**config.mk**
```make
export PLATFORM = asap7
export DESIGN_NAME = coleta_8_num
export DESIGN_NICKNAME = d
export VERILOG_FILES = /design/src/rtl/coleta_8_num.sv
export SDC_FILE = /design/constraint.sdc
export NUM_CORES = 1
export LEC_CHECK = 0
export BUFFER_PORTS_ARGS = -buffer_cell BUFx2_ASAP7_75t_R
export CELL_PAD_IN_SITES_DETAIL_PLACEMENT = 0
export CELL_PAD_IN_SITES_GLOBAL_PLACEMENT = 1
export CORE_MARGIN = 1
export CORE_UTILIZATION = 45
export CORNER = WC
export DETAILED_ROUTE_END_ITERATION = 8
export MAX_ROUTING_LAYER = M5
export PLACE_DENSITY_LB_ADDON = 0.15
export RECOVER_POWER = 50
export SLEW_MARGIN = 20
export SYNTH_ARGS = -nofsm -noshare
export SYNTH_HDL_FRONTEND = slang
export SYNTH_SLANG_ARGS = --single-unit
```
**constraint.sdc**
```tcl
# times in ps, capacitances in fF
create_clock -name clk -period 740 [get_ports clk]
set_input_delay 74 -clock clk [delete_from_list [all_inputs] [get_ports clk]]
set_output_delay 74 -clock clk [all_outputs]
set_load 5 [all_outputs]
```
**src/rtl/coleta_8_num.sv**
```systemverilog
// Collects eight unsigned bytes from a valid/ready stream into one packed frame for the 8-number sorter.
// Optional short frames with direction-dependent padding: define COLETA_PAD_EN.
module coleta_8_num #(
    parameter int         N_NUM      = 8,
    parameter logic [7:0] PAD_CRESC  = 8'hFF,
    parameter logic [7:0] PAD_DECRES = 8'h00
) (
    input  logic            clk,
    input  logic            rst_n,
    input  logic            in_valid,
    output logic            in_ready,
    input  logic [7:0]      in_data,
    input  logic            in_last,
    input  logic            in_cresc,
    output logic [7:0][7:0] desordenado,
    output logic            cresc_ou_decres,
    output logic            ena,
    output logic            out_valid,
    input  logic            out_ready,
    output logic [3:0]      count
);

`ifdef COLETA_PAD_EN
    localparam bit PAD_EN = 1'b1;
`else
    localparam bit PAD_EN = 1'b0;
`endif

    localparam logic [2:0] LAST_IDX = 3'(N_NUM - 1);

    typedef enum logic [1:0] {IDLE, FILL, FULL} state_t;

    state_t     state, state_nxt;
    logic [2:0] idx;
    logic       hs;
    logic       last_hs;
    logic       dir;
    logic [7:0] pad_val;
    logic [7:0] pad_mask;

    always_ff @(posedge clk) begin
        if (!rst_n) state <= IDLE;
        else        state <= state_nxt;
    end

    always_comb begin
        state_nxt = state;
        in_ready  = (state != FULL);
        out_valid = (state == FULL);
        hs        = in_valid && in_ready;
        last_hs   = hs && ((idx == LAST_IDX) || (PAD_EN && in_last));
        case (state)
            IDLE: if (hs) state_nxt = last_hs ? FULL : FILL;
            FILL: if (last_hs) state_nxt = FULL;
            FULL: if (out_ready) state_nxt = IDLE;
            default: state_nxt = IDLE;
        endcase
    end

    assign ena = out_valid;

    // The direction for padding must be the one this frame latches, even on its first byte.
    always_comb begin
        dir      = (state == IDLE) ? in_cresc : cresc_ou_decres;
        pad_val  = dir ? PAD_CRESC : PAD_DECRES;
        pad_mask = '0;
        for (int i = 0; i < 8; i++) pad_mask[i] = (i > int'(idx));
    end

    always_ff @(posedge clk) begin
        if (!rst_n) begin
            idx             <= '0;
            desordenado     <= '0;
            cresc_ou_decres <= 1'b1;
            count           <= '0;
        end else if (hs) begin
            desordenado[idx] <= in_data;
            if (state == IDLE) cresc_ou_decres <= in_cresc;
            if (last_hs) begin
                idx   <= '0;
                count <= {1'b0, idx} + 4'd1;
                for (int i = 0; i < 8; i++)
                    if (pad_mask[i]) desordenado[i] <= pad_val;
            end else begin
                idx <= idx + 3'd1;
            end
        end
    end

endmodule

```
* After elaboration in Yosys (flattened, before gate mapping)
Cells that the tools add are included.
Widths: inputs -> output; s select.
** Operators by class
- Bitwise gates (word level) :: 0
- Shifts and indexed selects :: 0
- Multiply operators :: 0
- Muxes and demuxes :: 19
- Eq/ne operators :: 7
- Div/mod/pow operators :: 0
- Magnitude comparators :: 9
- Reduce and logical (&&, ||, !) cells :: 6
- Add/sub/neg operators :: 2
** Operators with widths (number)
- $mux 8 :: 9
- $bwmux 64 :: 1
- $mux 64 :: 1
- $demux 8 s3 :: 1
- $gt 3x3->1 const A :: 4
- $mux 2 :: 4
- $gt 2x3->1 const A :: 2
- $ne 2x2->1 const B :: 3
- $pmux 2 s3 :: 1
- $add 3x1->4 const B :: 1
- $lt 3x4->1 const B :: 1
- $add 3x1->3 const B :: 1
- $eq 3x3->1 const B :: 1
- $ge 3x1->1 const B :: 1
- $gt 1x3->1 const A :: 1
- $logic_and 1x1->1 :: 3
- $mux 3 :: 1
- $reduce_and 3->1 :: 1
- $eq 2x1->1 const B :: 1
- $eq 2x2->1 const B :: 1
- $logic_not 2->1 :: 1
- $ne 2x1->1 const B :: 1
- $reduce_and 2->1 :: 1
- $mux 1 :: 1
** Storage, ports and cells
- Word-level logic and storage cells :: 55
- Input port bits :: 14
- Memories kept :: 0
- Output and inout port bits :: 72
- Memory bits (read-only) :: 0
- Register bits after elaboration :: 74
- Latch bits :: 0
- Memory bits (writable) :: 0

* Logic depth before layout (Yosys ltp)
Gate-level depths: netlist of run 1.
- Word-level depth :: 7
- Gate-level depth with buffers :: 8
- Gate-level depth less buffers :: 4

* Worst setup path before layout of run 1
OpenSTA, ideal clock, no wires.
- Kind :: flip-flop to flip-flop
- Start :: register idx[1]
- End :: register desordenado[28] (netlist bit)
- Setup time :: 26.9 ps
- Stages on the path, launching flop included :: 8
- Setup slack :: 371.9 ps
- Clock period less this slack :: 368.1 ps
- Required time :: 713.1 ps
- Arrival :: 341.2 ps
- Buffers on the path :: 3
- Path through :: DFFHQNx1 INVx2 AND3x1 BUFx3 BUFx4f AO21x1 OA211x2 BUFx6f
** On the way
- Cells in the longest elaborated chain, start to end :: 7
- Elaborated cells on any way between the ends :: 11
- Classes of those cells :: order compare (3); eq/ne (1); mux (5); reduce/logical (2)
** Ends and longest elaborated chain
- start, declared :: line 34 : logic [2:0] idx;
- start signal, assigned :: line 85 : idx <= idx + 3'd1;
- $lt 3x4->1 (not written as such) or $ge 3x1->1 (tied branches) :: line 77 : desordenado[idx] <= in_data;
- $logic_and 1x1->1 (not written as such) :: line 77
- $mux 8 (not written as such) :: line 77
- $demux 8 s3 :: line 77
- $bwmux 64 :: line 77
- $mux 8 :: line 83 : if (pad_mask[i]) desordenado[i] <= pad_val;
- $mux 64 (*) :: line 79 : if (last_hs) begin
- end signal, assigned by index :: line 77
- end signal, assigned by index :: line 83
- end, declared :: line 15 : output logic [7:0][7:0] desordenado,
Mark *: on every way between the ends. The rest lies on a longest branch, timed or not.
A chain may end at the register's enable or synchronous reset.

* Worst setup path in the final report of run 1
- Start :: register state[1]
- End :: output port in_ready
** On the way
- Cells in the longest elaborated chain, start to end :: 1
** Ends and longest elaborated chain
- start, declared :: line 33 : state_t state, state_nxt;
- start signal, assigned :: line 43 : else state <= state_nxt;
- $ne 2x2->1 :: line 48 : in_ready = (state != FULL);
- end, declared :: line 11 : output logic in_ready,
Every way passes these cells.

==> qor.yml, run 1 <==
sta:
  fin_ws_ps: 303
  fin_crit_sh_pct: 59.0
  finalHoldViolations: 0
  slew_headroom_pct: 29.0
  clock_skew_ps: 5.11
  worst_slew_pin_slew_ps: 227
  max_freq_mhz: 2290
  timing.final.max_slew_violations: 0
  rsz0062_at_grt: "false"
  setup_viol: 0
  fin_tns_setup_ps: 0
  period_needed_ps: 437
  hold_ws_ps: 20.3
cells_and_area:
  final_cell_mix: "BUFx2, INVx1, DFFHQNx1"
  final_common_cell: "BUFx2"
  multi_input_area_um2: 17.3
  drive_gt1_share_pct: 43.6
  instances_no_fill: 495
  final_util_pct: 46.8
  nets: 426
  regArea_um2: 21.6
  area_growth_pct: 1.40
  fillers: 625
  antenna_cells: 0
setup_path:
  path_class: "reg2out"
  endpoint_kind: "output port"
  startpoint: "state[1]$_SDFFE_PN0P_"
  cpMostUsedCell: "INVx1"
  timing.rr.end: "desordenado[49]$_SDFFE_PN0P_"
  cp.depth: 4
  cp_top_family: "buffers and inverters"
  cp_data_arrival_time_ps: 363
  critPathRequiredTime_ps: 666
  cp-endpoint: "in_ready"
  cp_cell_sequence: "INVx1 > AND2x2 > INVx1 > BUFx2"
  r2r.worst_path.cells: 4
  crit_fanout: 7
  startpoint_type: "flop"
  critPathMaxStageDelay_ps: 110
  worst_path_max_delay_cell: "DFFHQNx1"
  r2r-start: "idx[2]$_SDFFE_PN0P_"
  reg2reg_slack_ps: 304
  cp_num_buf_inv: 3
synthesis:
  syn-num-nets: 420
  synth_area_leaders: "DFFHQNx1, OA211x2, BUFx6f"
  netlist.area_leader.share_pct: 41.5
  ys_seq_area_share_pct: 41.5
  ys_types: 25
  synth_area_leader_cell: "DFFHQNx1"
  syn_area_per_cell_um2: 0.128
  syn_inst: 406
  synth_area_um2: 52.0
  synth_seq_cells: 74
  ys_warn_count: 1
detailed_routing:
  drt_iter0_markers: 51
  dr_wl_m3_um: 429
  wl_m4_um: 85
  drcViolationCount: 0
  num_vias: 3132
  viasPerCell: 6.33
  wl_um: 950
  drtPass1Iterations: 4
  avgRoutedWirePerCell_um: 1.92
  drt-m2-wl_um: 394
  ant_nets: 0
placed_design:
  dp.cells: 479
  pre_cts_ws_ps: 309
  port_buffers: 84
  gp_congestion: 0.545
  place_hpwl_um: 622
power_and_ir_drop:
  power_density_nw_per_um2: 3630
  leakage_nw: 732
  ir_drop_uv: 1570
die:
  core_region_area_um2: 113
  die_h_um: 12.8
  start_util_pct: 46.2
  dieArea_um2: 163
  num_io_pins: 86
  core.rowCount: 39
  die_x_um: 12.8
clock_tree:
  hold_buffers: 0
  cts-resized-gates: 0
  clock-sinks: 74
  htreeDepth: 3
  postCtsSetupRepairBufs: 0
  clk_pin_slew_ps: 34
  cts_root_buf: "BUFx4"
  clk-insertion-delay-late_ps: 90
  cts_tree: "built"
  cts_buffers: 9
  clockBufferDepth: 2
grt:
  grt_overflow: 0
  grt_pass1_wl_um: 1450
  grt_pass1_vias: 3008
  grt_max_degree: 46
  grt_use_total_pct: 9.29
run:
  cap_violations: 0
min_path:
  hold_path.class: "in2reg"
run_status:
  status: "completed"
==> synthesized netlist by cell type (all sizes together) <==
library cell,n
DFFHQN,74
AND2,3
AND4,1
INV,78
OR2,1
AO21,42
AO211,3
OA211,65
OR4,1
NOR3,1
BUF,90
NAND3,2
AO32,1
AND3,9
NAND2,30
OA21,4
XNOR2,1
==> area by class of cell <==
class,instances,area share (%)
Clock inverter,2,0.332
Tap cell,78,4.31
Clock buffer,14,3.37
Inverter,78,6.55
Sequential cell,74,40.9
Timing Repair Buffer,85,11.8
Multi-Input combinational cell,164,32.8
==> how the worst min path moves through the flow <==
stage	from	end	cells after the start
5_1_grt	out_ready	state[1]$_SDFFE_PN0P_	3
2_1_floorplan	state[1]$_SDFFE_PN0P_	state[0]$_SDFFE_PN0P_	1
6_report	out_ready	state[1]$_SDFFE_PN0P_	3
4_1_cts	out_ready	state[1]$_SDFFE_PN0P_	3
3_3_place_gp	count[0]$_SDFFE_PN0P_	count[0]$_SDFFE_PN0P_	2
3_5_place_dp	count[1]$_SDFFE_PN0P_	count[1]$_SDFFE_PN0P_	2
==> report_power, final <==
group	leakage, nW	internal (mW)	switching [mW]
Clock	34.2	0.0356	0.0327
Sequential	191	0.0970	0.00209
Combinational	506	0.00896	0.0143
==> registers in the layout, summed over array words and instances (netlist names) <==
| register | flops |
|---|---|
| desordenado | 64 |
| count | 4 |
| idx | 3 |
| state | 2 |
| cresc_ou_decres | 1 |
==> worst register-to-register path, stage by stage, from the launching register on <==
cell and delay (ps):
DFFHQNx1 113, INVx1 39, AND3x1 136, NAND2x1 75
OA211x2 70
==> kinds of logic after synthesis <==
| family | share of synthesized area [%] |
|---|---|
| simple gates | 8.92 |
| flops | 41.5 |
| compound gates | 24.0 |
| buf+inv | 25.3 |
| xor+xnor | 0.308 |
==> per-layer routing <==
metal	up-vias	part of all wire [%]	GRT usage, %
M7	-	0	-
M6	0	0	-
M5	0	4.2	2.88
M4	58	8.9	2.82
M3	177	45	13.2
M2	1632	41	16.3
M1	1265	-	-
==> stage by stage <==
stage	power, mW	area (µm²)
floorplan	0.127	52.0
global placement	0.127	50.8
detailed placement	0.127	50.8
CTS	0.193	52.8
global route	0.197	52.7
finish	0.191	52.7
Note: power is estimated with default switching activity, not from simulation.
==> run 2: changes to the inputs <==
Settings changed: CORE_UTILIZATION 45 to 43.
Clock period 740 ps to 460 ps, I/O delays scaled along.
==> run 2 against run 1 <==
Non-clock buffer count increased by 6. Final cell count grew 1.6%. Clock power up 54%. Sequential share of layout area decreased by 0.37 points. Global-route usage about the same. Register-to-register slack worse by 240 ps. Sequential cell count unchanged. Largest power group unchanged. Worst hold slack worse by 6.0 ps. Total power rose by 59%. Sequential power is 60% higher. Critical path depth stayed put. Combinational power grew 66%.
==> qor.yml, run 2 (synthesis results as in run 1) <==
sta:
  worst_slew_pin_slew_ps: 202
  setup_viol: 0
  fin_tns_setup_ps: 0
  rsz0062_at_grt: "false"
  timing.final.max_slew_violations: 0
  clock_skew_ps: 6.02
  max_freq_mhz: 2460
  fin_crit_sh_pct: 88.3
  period_needed_ps: 406
  slew_headroom_pct: 36.8
  finalHoldViolations: 0
clock_tree:
  postCtsSetupRepairBufs: 0
  clockBufferDepth: 2
  clk_pin_slew_ps: 34
  clock-sinks: 74
  cts_root_buf: "BUFx4"
  hold_buffers: 1
  clk-insertion-delay-late_ps: 90
  htreeDepth: 3
  cts_tree: "built"
  cts-resized-gates: 0
  cts_buffers: 9
setup_path:
  cp_cell_sequence: "INVx1 > AND2x2 > INVx1 > BUFx2"
  cp_top_family: "buffers and inverters"
  startpoint_type: "flop"
  cpMostUsedCell: "INVx1"
  critPathRequiredTime_ps: 414
  critPathMaxStageDelay_ps: 109
  worst_path_max_delay_cell: "DFFHQNx1"
  cp_data_arrival_time_ps: 360
  endpoint_kind: "output port"
  cp_num_buf_inv: 3
  crit_fanout: 7
  path_class: "reg2out"
cells_and_area:
  drive_gt1_share_pct: 44.4
  reg_top3: "desordenado: 64 flops, count: 4 flops, idx: 3 flops"
  final_common_cell: "BUFx2"
  area_growth_pct: 2.33
  largest_reg_flops: 64
  final_cell_mix: "BUFx2, INVx1, DFFHQNx1"
  final_util_pct: 45.0
  antenna_cells: 0
  nets: 432
  largest-register: "desordenado"
die:
  core_region_area_um2: 118
  die_x_um: 13.0
  core.rowCount: 40
  dieArea_um2: 169
  die_h_um: 13.0
  num_io_pins: 86
  start_util_pct: 43.9
power_and_ir_drop:
  p_switching_mw: 0.0751
  switching_share_pct: 24.7
  leakage_nw: 740
  power_density_nw_per_um2: 5710
  power_frac_comb_pct: 12.9
  p_seq_share_pct: 52.4
  ir_drop_uv: 2000
  clock_power_share_pct: 34.7
  internal_power_mw: 0.228
grt:
  grt_pass1_vias: 3057
  grt_max_degree: 44
  grt_pass1_wl_um: 1500
  grt_use_total_pct: 9.32
  grt_overflow: 0
min_path:
  hold_path.class: "in2reg"
detailed_routing:
  ant_nets: 0
  viasPerCell: 6.33
  drcViolationCount: 0
  drtPass1Iterations: 3
  num_vias: 3182
  drt_iter0_markers: 85
  avgRoutedWirePerCell_um: 1.91
  wl_um: 960
placed_design:
  gp_congestion: 0.547
  port_buffers: 84
  place_hpwl_um: 648
run_status:
  status: "completed"
run:
  cap_violations: 0
## run 2: cell types whose count changed in the layout (fill, tap and decap cells not counted), sizes merged
cell / delta
BUF: +8
INV: -2
## run 2: final timing paths
kind	depth (start not counted)	start	end	slack (ps)
hold reg to reg	2	count[0]$_SDFFE_PN0P_	count[0]$_SDFFE_PN0P_	89
setup / recovery	4	state[1]$_SDFFE_PN0P_	in_ready	54
hold / removal	4	out_ready	state[1]$_SDFFE_PN0P_	14
setup reg to reg	5	idx[2]$_SDFFE_PN0P_	desordenado[49]$_SDFFE_PN0P_	62
## run 2: per-stage QoR
step / setup slack, ps / hold WS [ps] / power, mW / area (µm²) / std cells
3_3_place_gp: 65.9 / 88.0 / 0.205 / 51.3 / 486
5_1_grt: 34.0 / 9.30 / 0.313 / 53.2 / 503
2_1_floorplan: 91.9 / 90.2 / 0.204 / 52.0 / 406
3_5_place_dp: 61.2 / 88.9 / 0.205 / 51.3 / 486
4_1_cts: 58.6 / 10.8 / 0.306 / 53.2 / 503
6_report: 53.6 / 14.3 / 0.304 / 53.2 / 503
## run 2: per-layer routing
metal / share of wire, % / routed length [µm] / up-vias / global-route usage (%)
M7: 0 / 0 / - / -
M5: 5.7 / 55 / 0 / 3.06
M4: 7.2 / 69 / 60 / 2.58
M6: 0 / 0 / 0 / -
M2: 42 / 400 / 1691 / 16.7
M3: 45 / 434 / 154 / 13.0
M1: - / - / 1277 / -
## run 2: worst reg2reg max path, delay by kind of cell, from the launching register on
family,cells,stage delay (ps)
DFF,1,112
AOI/OAI and AO/OA,1,58
buffers and inverters,2,99
and+or+nand+nor,2,108
## run 2: power by group through the flow
stage          Clock, mW  Sequential [mW]  Combinational, mW
2_1_floorplan          0            0.165             0.0389
3_3_place_gp           0            0.165             0.0395
3_5_place_dp           0            0.165             0.0396
4_1_cts            0.107            0.159             0.0398
5_1_grt            0.112            0.159             0.0416
6_report           0.105            0.159             0.0393
## run 2: cell type report
class / instances / area, µm²
Multi-Input combinational cell: 164 / 17.3
Inverter: 78 / 3.46
Fill cell: 643 / 65.2
Tap cell: 80 / 2.33
Timing Repair Buffer: 91 / 6.71
Sequential cell: 74 / 21.6
Clock buffer: 16 / 1.87
